<file path="src/rtl/axi_lite_reg_slave.sv">
// -----------------------------------------------------------------------------
// axi_lite_reg_slave
//
// AXI4-Lite responder holding NUM_REGS 32-bit read/write control registers.
// AW and W are captured independently in either order. A write commits once
// both are held and no write response is pending. Byte strobes are applied at
// commit. The read path is a single registered response stage that runs
// independently of the write path. Register contents and per-register
// one-cycle commit pulses are exported to fabric logic.
//
// Ports
//   S_AXI_ACLK, S_AXI_ARESETN  clock, asynchronous active-low reset
//   S_AXI_AW* / S_AXI_W*       write address / write data channels
//   S_AXI_B*                   write response channel (OKAY / SLVERR)
//   S_AXI_AR* / S_AXI_R*       read address / read data channels
//   regs_out                   register i at bits [32*i+31:32*i]
//   wr_pulse                   one-cycle strobe for register i on commit
// -----------------------------------------------------------------------------
module axi_lite_reg_slave #(
    parameter int AXI_ADDR_WIDTH = 32,
    parameter int AXI_DATA_WIDTH = 32,
    parameter int NUM_REGS       = 8
) (
    input  logic                          S_AXI_ACLK,
    input  logic                          S_AXI_ARESETN,
    input  logic [AXI_ADDR_WIDTH-1:0]     S_AXI_AWADDR,
    input  logic [2:0]                    S_AXI_AWPROT,
    input  logic                          S_AXI_AWVALID,
    output logic                          S_AXI_AWREADY,
    input  logic [AXI_DATA_WIDTH-1:0]     S_AXI_WDATA,
    input  logic [AXI_DATA_WIDTH/8-1:0]   S_AXI_WSTRB,
    input  logic                          S_AXI_WVALID,
    output logic                          S_AXI_WREADY,
    output logic [1:0]                    S_AXI_BRESP,
    output logic                          S_AXI_BVALID,
    input  logic                          S_AXI_BREADY,
    input  logic [AXI_ADDR_WIDTH-1:0]     S_AXI_ARADDR,
    input  logic [2:0]                    S_AXI_ARPROT,
    input  logic                          S_AXI_ARVALID,
    output logic                          S_AXI_ARREADY,
    output logic [AXI_DATA_WIDTH-1:0]     S_AXI_RDATA,
    output logic [1:0]                    S_AXI_RRESP,
    output logic                          S_AXI_RVALID,
    input  logic                          S_AXI_RREADY,
    output logic [NUM_REGS*32-1:0]        regs_out,
    output logic [NUM_REGS-1:0]           wr_pulse
);

    localparam int STRB_W = AXI_DATA_WIDTH / 8;
    localparam int IDX_W  = (NUM_REGS > 1) ? $clog2(NUM_REGS) : 1;
    // First byte address past the register bank; anything at or above is SLVERR.
    localparam logic [AXI_ADDR_WIDTH-1:0] ADDR_LIMIT = AXI_ADDR_WIDTH'(4 * NUM_REGS);
    localparam logic [1:0] RESP_OKAY   = 2'b00;
    localparam logic [1:0] RESP_SLVERR = 2'b10;

    typedef logic [AXI_DATA_WIDTH-1:0] word_t;

    // Write path state
    logic                      aw_full_q, aw_full_d;
    logic                      w_full_q,  w_full_d;
    logic [AXI_ADDR_WIDTH-1:0] awaddr_q,  awaddr_d;
    word_t                     wdata_q,   wdata_d;
    logic [STRB_W-1:0]         wstrb_q,   wstrb_d;
    logic                      bvalid_q,  bvalid_d;
    logic [1:0]                bresp_q,   bresp_d;
    logic [NUM_REGS-1:0]       wr_pulse_q, wr_pulse_d;
    word_t                     regs_q [NUM_REGS];
    word_t                     regs_d [NUM_REGS];

    // Read path state
    logic                      rvalid_q, rvalid_d;
    word_t                     rdata_q,  rdata_d;
    logic [1:0]                rresp_q,  rresp_d;

    // Low while in reset and for the first edge after release, so every ready
    // output is 0 under reset and the block wakes up on a clean clock edge.
    logic                      active_q;

    logic aw_hs, w_hs, b_hs, ar_hs, r_hs, commit;
    logic wr_in_range, rd_in_range;
    logic [IDX_W-1:0] wr_idx, rd_idx;

    // PROT is accepted for protocol compliance but has no effect here.
    logic unused_prot;
    assign unused_prot = ^{S_AXI_AWPROT, S_AXI_ARPROT};

    assign S_AXI_AWREADY = active_q && !aw_full_q && !bvalid_q;
    assign S_AXI_WREADY  = active_q && !w_full_q  && !bvalid_q;
    assign S_AXI_ARREADY = active_q && !rvalid_q;
    assign S_AXI_BVALID  = bvalid_q;
    assign S_AXI_BRESP   = bresp_q;
    assign S_AXI_RVALID  = rvalid_q;
    assign S_AXI_RDATA   = rdata_q;
    assign S_AXI_RRESP   = rresp_q;
    assign wr_pulse      = wr_pulse_q;

    assign aw_hs  = S_AXI_AWVALID && S_AXI_AWREADY;
    assign w_hs   = S_AXI_WVALID  && S_AXI_WREADY;
    assign b_hs   = bvalid_q      && S_AXI_BREADY;
    assign ar_hs  = S_AXI_ARVALID && S_AXI_ARREADY;
    assign r_hs   = rvalid_q      && S_AXI_RREADY;
    assign commit = aw_full_q && w_full_q && !bvalid_q;

    assign wr_in_range = (awaddr_q < ADDR_LIMIT);
    assign rd_in_range = (S_AXI_ARADDR < ADDR_LIMIT);
    assign wr_idx      = awaddr_q[2 +: IDX_W];
    assign rd_idx      = S_AXI_ARADDR[2 +: IDX_W];

    for (genvar i = 0; i < NUM_REGS; i++) begin : g_regs_out
        assign regs_out[32*i +: 32] = regs_q[i];
    end

    always_comb begin
        // NOTE: every variable gets a default before any branch so no path
        // leaves it unassigned, which would otherwise infer a latch.
        aw_full_d  = aw_full_q;
        w_full_d   = w_full_q;
        awaddr_d   = awaddr_q;
        wdata_d    = wdata_q;
        wstrb_d    = wstrb_q;
        bvalid_d   = bvalid_q;
        bresp_d    = bresp_q;
        wr_pulse_d = '0;
        regs_d     = regs_q;
        rvalid_d   = rvalid_q;
        rdata_d    = rdata_q;
        rresp_d    = rresp_q;

        if (aw_hs) begin
            aw_full_d = 1'b1;
            awaddr_d  = S_AXI_AWADDR;
        end
        if (w_hs) begin
            w_full_d = 1'b1;
            wdata_d  = S_AXI_WDATA;
            wstrb_d  = S_AXI_WSTRB;
        end

        // Capture and commit never coincide: both readies are low while the
        // corresponding buffer is full.
        if (commit) begin
            aw_full_d = 1'b0;
            w_full_d  = 1'b0;
            bvalid_d  = 1'b1;
            if (wr_in_range) begin
                for (int b = 0; b < STRB_W; b++) begin
                    if (wstrb_q[b]) begin
                        regs_d[wr_idx][8*b +: 8] = wdata_q[8*b +: 8];
                    end
                end
                wr_pulse_d[wr_idx] = 1'b1;
                bresp_d            = RESP_OKAY;
            end else begin
                bresp_d = RESP_SLVERR;
            end
        end else if (b_hs) begin
            bvalid_d = 1'b0;
        end

        // Reads sample regs_q, so a same-edge commit is not yet visible.
        if (ar_hs) begin
            rvalid_d = 1'b1;
            rdata_d  = rd_in_range ? regs_q[rd_idx] : '0;
            rresp_d  = rd_in_range ? RESP_OKAY : RESP_SLVERR;
        end else if (r_hs) begin
            rvalid_d = 1'b0;
        end
    end

    always_ff @(posedge S_AXI_ACLK or negedge S_AXI_ARESETN) begin
        if (!S_AXI_ARESETN) begin
            active_q   <= 1'b0;
            aw_full_q  <= 1'b0;
            w_full_q   <= 1'b0;
            awaddr_q   <= '0;
            wdata_q    <= '0;
            wstrb_q    <= '0;
            bvalid_q   <= 1'b0;
            bresp_q    <= 2'b00;
            wr_pulse_q <= '0;
            // NOTE: this is a small flop bank with defined power-up contents,
            // not a RAM, so it is reset like any other control state.
            regs_q     <= '{default: '0};
            rvalid_q   <= 1'b0;
            rdata_q    <= '0;
            rresp_q    <= 2'b00;
        end else begin
            // NOTE: non-blocking assignments so every flop samples the
            // pre-edge values computed by the combinational block.
            active_q   <= 1'b1;
            aw_full_q  <= aw_full_d;
            w_full_q   <= w_full_d;
            awaddr_q   <= awaddr_d;
            wdata_q    <= wdata_d;
            wstrb_q    <= wstrb_d;
            bvalid_q   <= bvalid_d;
            bresp_q    <= bresp_d;
            wr_pulse_q <= wr_pulse_d;
            regs_q     <= regs_d;
            rvalid_q   <= rvalid_d;
            rdata_q    <= rdata_d;
            rresp_q    <= rresp_d;
        end
    end

endmodule

</file>
<file path="config.mk">
export PLATFORM = asap7
export DESIGN_NAME = axi_lite_reg_slave
export DESIGN_NICKNAME = d
export VERILOG_FILES = /design/src/rtl/axi_lite_reg_slave.sv
export SDC_FILE = /design/constraint.sdc
export NUM_CORES = 1
export LEC_CHECK = 0
export BUFFER_PORTS_ARGS = -buffer_cell BUFx2_ASAP7_75t_R
export CORE_MARGIN = 3
export CORE_UTILIZATION = 61
export CORNER = TC
export CTS_CLUSTER_SIZE = 24
export DETAILED_ROUTE_END_ITERATION = 8
export MAX_ROUTING_LAYER = M5
export PLACE_DENSITY = 0.95
export SLEW_MARGIN = 20
export SYNTH_ARGS = -nofsm -noshare
export SYNTH_HDL_FRONTEND = slang
export SYNTH_SLANG_ARGS = --single-unit
</file>
<file path="constraint.sdc">
# times in ps, capacitances in fF
create_clock -name S_AXI_ACLK -period 715 [get_ports S_AXI_ACLK]
set_clock_uncertainty 15 [all_clocks]
set_input_delay 71.5 -clock S_AXI_ACLK [delete_from_list [all_inputs] [get_ports S_AXI_ACLK]]
set_output_delay 71.5 -clock S_AXI_ACLK [all_outputs]
set_load 1 [all_outputs]
</file>
==> metrics.yaml, run 1 <==
worst_setup_path:
  start_kind: "flop"
  crit_required_ps: 779
  path_max_fanout: 61
  criticalPathCategory: "flop to flop"
  crit_arrival_ps: 545
  end_kind: "flop"
cells_and_area:
  drive_gt1_share_pct: 37.1
  n_antenna_cell: 0
  multi_input_area_um2: 113
  finish.utilization_pct: 75.1
  final_nets: 2833
  design_area_um2: 338
  seq_area_um2: 140
  area_growth_pct: 20.9
  fillers: 1804
global_route:
  grt-ovfl-total: 0
  grt_max_degree: 143
  grt_usage_pct: 16.6
  grt_pass1_vias: 19784
  grt_pass1_wl_mm: 12.3
timing:
  worst_slack_ps: 233
  timing.final.crit_share_pct: 67.4
  holdWs_ps: -2.14
  fmax_mhz: 2080
  rsz0062_at_grt: "no"
  hold_violations: 1
  tightest_slew_ps: 285
  slew_headroom_pct: 11.1
  period_minus_slack_ps: 482
  setup-tns-final_ps: 0
  slew_viol_final: 0
  setup-violations-final: 0
die:
  row_count: 78
  die_w_um: 27.4
  die_y_um: 27.4
  dieArea_um2: 751
  floorplan.initialDensity_pct: 62.1
  core_area_um2: 450
  ioPinCount: 418
run_status:
  status: "complete, but fails checks"
  failed_checks: "hold timing"
route:
  wl_m3_mm: 4.17
  drc: 0
  drt-total-wl_mm: 8.48
  dr.first_iter.drc_count: 649
  wl_m2_mm: 2.35
  routed_via_density: 7.91
  ant_nets: 0
  dr.pass1.iters: 4
  route.vias.total: 22854
  wl_m4_mm: 1.55
  wl_per_cell_um: 2.94
clock_tree:
  cts_tree: "done"
  clk_path_buf_depth: 3
  cts_max_level: 1
  clk_pin_slew_ps: 17
  cts_resized: 0
  clockRootBuffer: "BUFx8"
  cts_made_buffers: 20
  postCtsSetupRepairBufs: 0
  clock_sinks: 369
  insertion_delay_ps: 93
placement:
  placement.io_buffers: 405
  gp_congestion: 0.647
  dp_hpwl_mm: 5.74
  place_area_um2: 318
  dp_slack_ps: 185
synthesis:
  synth-seq-area-share_pct: 50.0
  synth-xor-area-share_pct: 0
  netlist_area_um2: 280
  synth_area_per_cell_um2: 0.145
  synth-simple-area-share_pct: 11.3
  synth_fa_ha_area_share_pct: 0
  synth_cells: 1935
  synth_compound_area_share_pct: 29.0
  synth_comb_area_leader: "compound AO/OA/AOI/OAI gates"
  ys_ff_latch: 369
  yosysWarningCount: 1
  yosysUniqueCellTypes: 26
min_path:
  hold_class: "input pin to asynchronous set/reset pin"
power:
  peakVddDrop_mv: 3.12
  power_leakage_nw: 263
  power_density_mw_per_mm2: 4090
job:
  cap_violations: 0
## metal layers
layer	track usage (%)	part of all wire, %	vias up
M1	-	-	7587
M2	26.8	28	12248
M3	26.3	49	2641
M4	5.73	18	378
M5	3.44	4.9	0
M6	-	0	0
M7	-	0	-
## layout make-up
| type | instances | area share, % |
|---|---|---|
| flip-flops and latches | 369 | 41.4 |
| multi-input cells | 1088 | 33.3 |
| repair buffers | 559 | 12.8 |
| tie cells | 372 | 4.81 |
| inverters | 310 | 4.02 |
| clock buffers | 30 | 2.23 |
| well taps | 156 | 1.35 |
| clock inverters | 5 | 0.116 |
## sequential cells by signal, summed over array words and instances, names as in the netlist, 4 cells and up
signal	flops
wstrb_q	4
regs_out	256
awaddr_q	30
wr_pulse	8
wdata_q	32
S_AXI_RDATA	32
## critical path, stage by stage (launching register included)
cell	delay, ps
DFFASRHQNx1	77
INVx2	19
OR4x1	50
OR5x1	102
BUFx6f	60
NOR2x1	79
AOI21x1	21
## logic make-up after synthesis
| logic type | Yosys count |
|---|---|
| AOI/OAI and AO/OA | 743 |
| buffers and inverters | 476 |
| DFF | 369 |
| and+or+nand+nor | 345 |
| other | 2 |
## cells in the mapped netlist, drive strengths merged
cell	number	share of area (%)
OA21	260	9.5
OA211	128	5.3
AO21	63	2.0
AND3	3	0.094
OR2	9	0.28
BUF	166	4.9
OR4	6	0.22
NAND3	1	0.057
OR3	67	2.1
AO32	32	1.3
OAI21	2	0.083
INV	310	4.9
AND4	6	0.22
TIEHI	1	0.016
NAND2	138	4.3
NOR2	104	3.6
AND2	4	0.13
TIELO	1	0.016
AOI21	258	11
OR5	7	0.29
DFFASRHQN	369	50
## final timing paths
check / startpoint / to / slack, ps / depth (start not counted)
max in group asynchronous: S_AXI_ARESETN / regs_out[11]$_DFFE_PN0P_ / 455 / 4
hold reg to reg: S_AXI_RRESP[1]$_DFFE_PN0P_ / S_AXI_RRESP[1]$_DFFE_PN0P_ / 45 / 1
setup reg to reg: S_AXI_BVALID$_DFFE_PN0P_ / regs_out[238]$_DFFE_PN0P_ / 233 / 6
min in group S_AXI_ACLK: S_AXI_WDATA[23] / wdata_q[23]$_DFFE_PN0P_ / 4 / 3
hold / removal: S_AXI_ARESETN / wdata_q[9]$_DFFE_PN0P_ / -2 / 3
setup / recovery: S_AXI_BVALID$_DFFE_PN0P_ / regs_out[238]$_DFFE_PN0P_ / 233 / 6
## layout by cell type (no fill, tap or decap), drive strengths merged
master     count
AND2           4
AND3           3
AND4           6
AO21          63
AO32          32
AOI21        258
BUF          589
DFFASRHQN    369
INV          315
NAND2        138
NAND3          1
NOR2         104
OA21         260
OA211        128
OAI21          2
OR2            9
OR3           67
OR4            6
OR5            7
TIEHI        370
TIELO          2
## metrics by stage
| step | total power [mW] | cells |
|---|---|---|
| 6_report | 1.38 | 2889 |
| 3_5_place_dp | 0.923 | 2716 |
| 4_1_cts | 1.36 | 2868 |
| 3_3_place_gp | 0.915 | 2716 |
| 5_1_grt | 1.41 | 2889 |
| 2_1_floorplan | 0.893 | 2305 |
## timing repair
| action | 4_1_cts | 5_1_grt |
|---|---|---|
| endpoints found under the setup margin | 0 | 0 |
| hold endpoints to repair | 135 | 13 |
| hold buffers | 117 | 13 |
## report_power, final
group	leakage [nW]	switching [mW]	internal (mW)
clock	12.0	0.213	0.222
sequential	54.0	0.160	0.463
combinational	197	0.201	0.123
total	263	0.574	0.808
Power figures use the tool's default switching activity.
==> run 2, diff against run 1 <==
--- a/config.mk
+++ b/config.mk
@@ -7,12 +7,12 @@
 export LEC_CHECK = 0
 export BUFFER_PORTS_ARGS = -buffer_cell BUFx2_ASAP7_75t_R
 export CORE_MARGIN = 3
-export CORE_UTILIZATION = 61
+export CORE_UTILIZATION = 51
 export CORNER = TC
 export CTS_CLUSTER_SIZE = 24
 export DETAILED_ROUTE_END_ITERATION = 8
 export MAX_ROUTING_LAYER = M5
-export PLACE_DENSITY = 0.95
+export PLACE_DENSITY = 0.89
 export SLEW_MARGIN = 20
 export SYNTH_ARGS = -nofsm -noshare
 export SYNTH_HDL_FRONTEND = slang
==> constraint.sdc (replaced) <==
# times in ps, capacitances in fF
create_clock -name S_AXI_ACLK -period 386 [get_ports S_AXI_ACLK]
set_clock_uncertainty 15 [all_clocks]
set_input_delay 38.6 -clock S_AXI_ACLK [delete_from_list [all_inputs] [get_ports S_AXI_ACLK]]
set_output_delay 38.6 -clock S_AXI_ACLK [all_outputs]
set_load 1 [all_outputs]
==> run 2 against run 1 <==
The flow now finishes without violations. Non-clock buffer count increased by 160. Global-route usage decreased by 0.98 points. Core utilization decreased by 9.8 points. Fmax increased by 26%. Clock-buffer cell count decreased by 1. Via count increased by 3.6%. Combinational power increased by 130%. Die area increased by 15%. Clock power increased by 94%. Total power increased by 99%. Hold slack improved by 7.7 ps. Critical path type unchanged. Highest routed layer unchanged.
==> metrics.yaml, run 2 (synthesis results as in run 1) <==
run_status:
  status: "finished, final reports clean"
route:
  route.vias.total: 23680  # +3.6%
  dr.pass1.iters: 4  # unchanged
  routed_via_density: 7.73  # -2.3%
  dr.first_iter.drc_count: 685  # +5.5%
  wl_per_cell_um: 2.96  # +0.93%
  ant_nets: 0  # unchanged
  drc: 0  # unchanged
  drt-total-wl_mm: 9.08  # +7.0%
power:
  power_leakage_nw: 275  # +4.3%
  p_sw_share_pct: 41.1  # -0.41 points
  power_frac_seq_pct: 42.2  # -2.9 points
  p_sw_mw: 1.13  # +97%
  p_int_mw: 1.62  # +100%
  peakVddDrop_mv: 4.67  # +49%
  clock_power_share_pct: 30.7  # -0.7 points
  power_density_mw_per_mm2: 7850  # +92%
  power_frac_comb_pct: 27.2  # +3.7 points
cells_and_area:
  finish.utilization_pct: 65.3  # -9.8 points
  multi_input_area_um2: 113  # +0.26%
  layout_commonest_cell: "BUFx2"
  mostFrequentLayoutCells: "678 x BUFx2, 370 x TIEHIx1, 369 x DFFASRHQNx1"
  n_antenna_cell: 0  # unchanged
  final_nets: 2994  # +5.7%
  seq_area_um2: 140  # unchanged
  fillers: 2254  # +25%
  largest_register_ffs: 256  # unchanged
  drive_gt1_share_pct: 40.7  # +3.7 points
  area_growth_pct: 25.3
job:
  cap_violations: 0  # unchanged
clock_tree:
  insertion_delay_ps: 97  # +4 ps
  cts_max_level: 1  # unchanged
  cts_made_buffers: 21  # +5.0%
  clk_path_buf_depth: 3  # unchanged
  clock_sinks: 369  # unchanged
  cts_tree: "done"
  clk_pin_slew_ps: 17  # about the same
  clockRootBuffer: "BUFx8"
  postCtsSetupRepairBufs: 0  # unchanged
die:
  die_y_um: 29.4  # +7.3%
  die_w_um: 29.4  # +7.3%
  row_count: 85  # +9.0%
  ioPinCount: 418  # unchanged
  floorplan.initialDensity_pct: 52.1  # -10 points
  dieArea_um2: 865  # +15%
  core_area_um2: 537  # +19%
timing:
  fmax_mhz: 2620  # +26%
  setup-violations-final: 0  # unchanged
  hold_violations: 0  # -1
  period_minus_slack_ps: 382  # -99.9 ps
  tightest_slew_ps: 280  # -4.28 ps
  setup-tns-final_ps: 0  # unchanged
  slew_viol_final: 0  # unchanged
  slew_headroom_pct: 12.4  # +1.3 points
  timing.final.crit_share_pct: 98.9  # +32 points
  rsz0062_at_grt: "no"
global_route:
  grt_usage_pct: 15.6  # -0.98 points
  grt_pass1_vias: 20845  # +5.4%
  grt_max_degree: 104  # -27%
  grt_pass1_wl_mm: 13.0  # +5.9%
  grt-ovfl-total: 0  # unchanged
worst_setup_path:
  path_cells: "INVx2, OR4x1, OR5x1, BUFx3, NOR2x1, AOI21x1"
  criticalPathCategory: "flop to flop"
  critical_path.max_stage_delay_ps: 76  # -26 ps
  crit_required_ps: 455  # -323 ps
  crit_arrival_ps: 451  # -94 ps
  end_kind: "flop"
  path_max_fanout: 32  # -48%
  crit_slowest_cell: "DFFASRHQNx1"
  start_kind: "flop"
placement:
  dp_hpwl_mm: 6.18  # +7.7%
  gp_congestion: 0.676  # +4.5%
  placement.io_buffers: 405  # unchanged
min_path:
  hold_class: "input pin to asynchronous set/reset pin"
[run 2: per-layer routing]
layer,global-route usage (%),wire (um)
M7,-,0
M6,-,0
M5,3.15,462
M4,5.70,1620
M3,25.2,4450
M2,24.3,2540
[run 2: power groups by stage]
stage	Clock, mW	Combinational, mW	Sequential, mW
2_1_floorplan	0	0.726	0.928
3_3_place_gp	0	0.552	1.16
3_5_place_dp	0	0.563	1.17
4_1_cts	0.839	0.717	1.15
5_1_grt	0.870	0.773	1.17
6_report	0.844	0.748	1.16
[run 2: critical path, delay by kind of cell, from the launching register on]
| kind | cells | cell delay [ps] |
|---|---|---|
| flops | 1 | 76 |
| buf+inv | 2 | 76 |
| compound gates | 1 | 21 |
| simple gates | 3 | 177 |
[run 2: layout make-up]
class	instances	area share, %
Clock buffer	29	2.24
Clock inverter	7	0.175
Inverter	310	3.88
Multi-Input combinational cell	1088	32.2
Sequential cell	369	39.9
Tap cell	170	1.41
Tie cell	372	4.64
Timing Repair Buffer	719	15.5
[run 2: path summary, 6_finish.rpt]
path | from | to | slack [ps] | cells past startpoint
min in group S_AXI_ACLK | S_AXI_WDATA[1] | wdata_q[1]$_DFFE_PN0P_ | 7 | 5
setup reg to reg | S_AXI_BVALID$_DFFE_PN0P_ | regs_out[94]$_DFFE_PN0P_ | 4 | 6
max in group asynchronous | S_AXI_ARESETN | regs_out[144]$_DFFE_PN0P_ | 246 | 5
hold / removal | S_AXI_ARESETN | regs_out[137]$_DFFE_PN0P_ | 6 | 5
setup / recovery | S_AXI_BVALID$_DFFE_PN0P_ | regs_out[94]$_DFFE_PN0P_ | 4 | 6
hold reg to reg | S_AXI_RRESP[1]$_DFFE_PN0P_ | S_AXI_RRESP[1]$_DFFE_PN0P_ | 44 | 1
[run 2: repair_timing]
action	in CTS	in global routing
endpoints found under the setup margin	0	31
hold buffers	276	0
endpoints found under the hold margin	179	0
[run 2: per-stage QoR]
stage                     worst slack (ps)  hold WS [ps]  instances  instance area, um2  total power, mW
after detailed placement              24.2          37.3       2752                 321             1.73
after global routing                 0.605          2.34       3064                 350             2.81
after CTS                             16.4         0.359       3064                 350             2.71
after global placement                33.2          37.0       2752                 321             1.71
final                                 4.13          5.57       3064                 350             2.75
after floorplan                       71.2          2.44       2305                 296             1.65
==> run 3, diff against run 2 <==
--- a/config.mk
+++ b/config.mk
@@ -7,12 +7,13 @@
 export LEC_CHECK = 0
 export BUFFER_PORTS_ARGS = -buffer_cell BUFx2_ASAP7_75t_R
 export CORE_MARGIN = 3
-export CORE_UTILIZATION = 51
+export CORE_UTILIZATION = 61
 export CORNER = TC
 export CTS_CLUSTER_SIZE = 24
 export DETAILED_ROUTE_END_ITERATION = 8
+export GPL_TIMING_DRIVEN = 0
 export MAX_ROUTING_LAYER = M5
-export PLACE_DENSITY = 0.89
+export PLACE_DENSITY = 0.95
 export SLEW_MARGIN = 20
 export SYNTH_ARGS = -nofsm -noshare
 export SYNTH_HDL_FRONTEND = slang
==> constraint.sdc (replaced) <==
# times in ps, capacitances in fF
create_clock -name S_AXI_ACLK -period 460 [get_ports S_AXI_ACLK]
set_clock_uncertainty 15 [all_clocks]
set_input_delay 46 -clock S_AXI_ACLK [delete_from_list [all_inputs] [get_ports S_AXI_ACLK]]
set_output_delay 46 -clock S_AXI_ACLK [all_outputs]
set_load 1 [all_outputs]
==> run 3 against run 2 <==
Non-clock buffer count rose by 68. Register-to-register slack improved by 82 ps. Clock power fell by 18%. Critical path depth did not move. Critical path type unchanged. Largest cell class unchanged.
==> metrics.yaml, run 3 (synthesis results as in run 1) <==
timing:
  tightest_slew_ps: 197  # -83.4 ps
  slew_viol_final: 0  # unchanged
  slew_headroom_pct: 38.5  # +26 points
  period_minus_slack_ps: 374  # -7.64 ps
  timing.final.crit_share_pct: 81.4  # -18 points
  fmax_mhz: 2670  # +2.0%
  hold_violations: 0  # unchanged
  setup-violations-final: 0  # unchanged
  worst_slack_ps: 85.8  # +81.6 ps
  rsz0062_at_grt: "no"
  setup-tns-final_ps: 0  # unchanged
route:
  drt-total-wl_mm: 9.69  # +6.7%
  routed_via_density: 7.88  # +2.0%
  wl_m3_mm: 4.81  # +7.9%
  dr.first_iter.drc_count: 663  # -3.2%
  dr.pass1.iters: 4  # unchanged
  drc: 0  # unchanged
  route.vias.total: 24561  # +3.7%
  ant_nets: 0  # unchanged
  wl_per_cell_um: 3.11  # +4.9%
  wl_m2_mm: 2.53  # -0.43%
  wl_m4_mm: 1.86  # +15%
power:
  peakVddDrop_mv: 4.73  # +1.3%
  power_density_mw_per_mm2: 6700  # -15%
  power_leakage_nw: 285  # +3.9%
clock_tree:
  clk_pin_slew_ps: 19  # about the same
  cts_max_level: 1  # unchanged
  cts_made_buffers: 20  # -4.8%
  insertion_delay_ps: 94  # -3 ps
  clk_path_buf_depth: 3  # unchanged
  clock_sinks: 369  # unchanged
  cts_tree: "done"
  postCtsSetupRepairBufs: 0  # unchanged
  clockRootBuffer: "BUFx8"
global_route:
  grt_pass1_vias: 21714  # +4.2%
  grt_pass1_wl_mm: 13.9  # +6.7%
  grt-ovfl-total: 0  # unchanged
  grt_usage_pct: 19.2  # +3.6 points
  grt_max_degree: 86  # -17%
cells_and_area:
  layout_commonest_cell: "BUFx2"
  mostFrequentLayoutCells: "747 x BUFx2, 370 x TIEHIx1, 369 x DFFASRHQNx1"
  final_nets: 3061  # +2.2%
  drive_gt1_share_pct: 41.9  # +1.1 points
  n_antenna_cell: 0  # unchanged
  multi_input_area_um2: 113  # -0.26%
  seq_area_um2: 140  # unchanged
  area_growth_pct: 27.2
  largest_register_ffs: 256  # unchanged
  fillers: 1865  # -17%
die:
  floorplan.initialDensity_pct: 62.1  # +10 points
  row_count: 78  # -8.2%
  ioPinCount: 418  # unchanged
  die_y_um: 27.4  # -6.8%
  core_area_um2: 450  # -16%
  die_w_um: 27.4  # -6.8%
  dieArea_um2: 751  # -13%
min_path:
  hp-start: "S_AXI_ARADDR[3]"
  min_path_cells: 3
  hold_path_end: "S_AXI_RDATA[31]$_DFFE_PN0P_"
  hold_class: "input pin to flop"
placement:
  placement.io_buffers: 404  # -0.25%
  dp_slack_ps: 94.2  # +70.0 ps
  dp_hpwl_mm: 7.06  # +14%
  gp_congestion: 0.684  # +1.2%
worst_setup_path:
  crit_required_ps: 514  # +59 ps
  criticalPathCategory: "flop to flop"
  worstReg2RegEnd: "S_AXI_RDATA[17]$_DFFE_PN0P_"
  start_kind: "flop"
  end_kind: "flop"
  reg2regPathDepth: 6  # unchanged
  reg2reg_slack_ps: 86  # +82 ps
  path_max_fanout: 10  # -69%
  reg2reg_from: "S_AXI_RVALID$_DFFE_PN0P_"
  crit_arrival_ps: 429  # -23 ps
run_status:
  status: "finished, final reports clean"
job:
  cap_violations: 0  # unchanged
-- run 3: cell count changes in the layout (fill, tap and decap cells not counted), moves of 2 or more --
cell,previous run,this run
NOR2x1,83,88
BUFx6f,17,5
BUFx4f,0,23
NOR2x2,21,16
BUFx2,678,747
BUFx3,20,7
BUFx24,0,4
BUFx16f,18,20
INVx3,5,2
BUFx8,9,6
INVx4,0,2
-- run 3: worst max path at each step --
| stage | start | to |
|---|---|---|
| 6_report | S_AXI_RVALID$_DFFE_PN0P_ | S_AXI_RDATA[17]$_DFFE_PN0P_ |
| 5_1_grt | S_AXI_RVALID$_DFFE_PN0P_ | S_AXI_RDATA[17]$_DFFE_PN0P_ |
| 4_1_cts | S_AXI_RVALID$_DFFE_PN0P_ | S_AXI_RDATA[15]$_DFFE_PN0P_ |
| 3_5_place_dp | S_AXI_RVALID$_DFFE_PN0P_ | S_AXI_RDATA[5]$_DFFE_PN0P_ |
| 3_3_place_gp | S_AXI_ARESETN | wr_pulse[1]$_DFF_PN0_ |
| 2_1_floorplan | S_AXI_BVALID$_DFFE_PN0P_ | regs_out[56]$_DFFE_PN0P_ |
-- run 3: routing by layer --
metal / GRT usage (%) / up-vias / part of all wire [%]
M7: - / - / 0
M1: - / 8042 / -
M5: 4.04 / 0 / 5.1
M4: 7.08 / 381 / 19
M6: - / 0 / 0
M3: 31.3 / 3034 / 50
M2: 29.6 / 13104 / 26
-- run 3: report_power, final --
group / switching [mW] / internal, mW
registers: 0.0568 / 0.719
logic: 0.583 / 0.333
clock network: 0.334 / 0.358
-- run 3: area by class of cell --
cell class,count,area share (%)
inverters,310,3.81
multi-input cells,1088,31.6
clock buffers,30,2.20
flip-flops and latches,369,39.3
tie cells,372,4.57
well taps,156,1.28
repair buffers,621,13.3
clock inverters,4,0.0901
plain buffers,166,3.81
-- run 3: metrics by stage --
stage | hold WS [ps] | instance area (um2) | total power [mW] | util, % | instances
6_report | 4.16 | 356 | 2.38 | 79.0 | 3116
2_1_floorplan | 9.84 | 296 | 1.39 | - | 2305
3_3_place_gp | 43.8 | 330 | 1.53 | 73.3 | 2865
5_1_grt | 1.86 | 356 | 2.43 | 79.0 | 3116
4_1_cts | 2.04 | 355 | 2.34 | 78.9 | 3114
3_5_place_dp | 44.4 | 332 | 1.55 | 73.7 | 2869
-- run 3: worst max-delay path, stage by stage (launching register included) --
cell	delay [ps]
DFFASRHQNx1	69
INVx1	18
OR3x1	63
OR5x1	61
NOR2x1	38
BUFx3	42
AO32x1	33
-- run 3: what timing repair did --
item	in CTS	in global routing
hold buffers	211	0
hold endpoints to repair	125	0
gates resized for setup	0	0
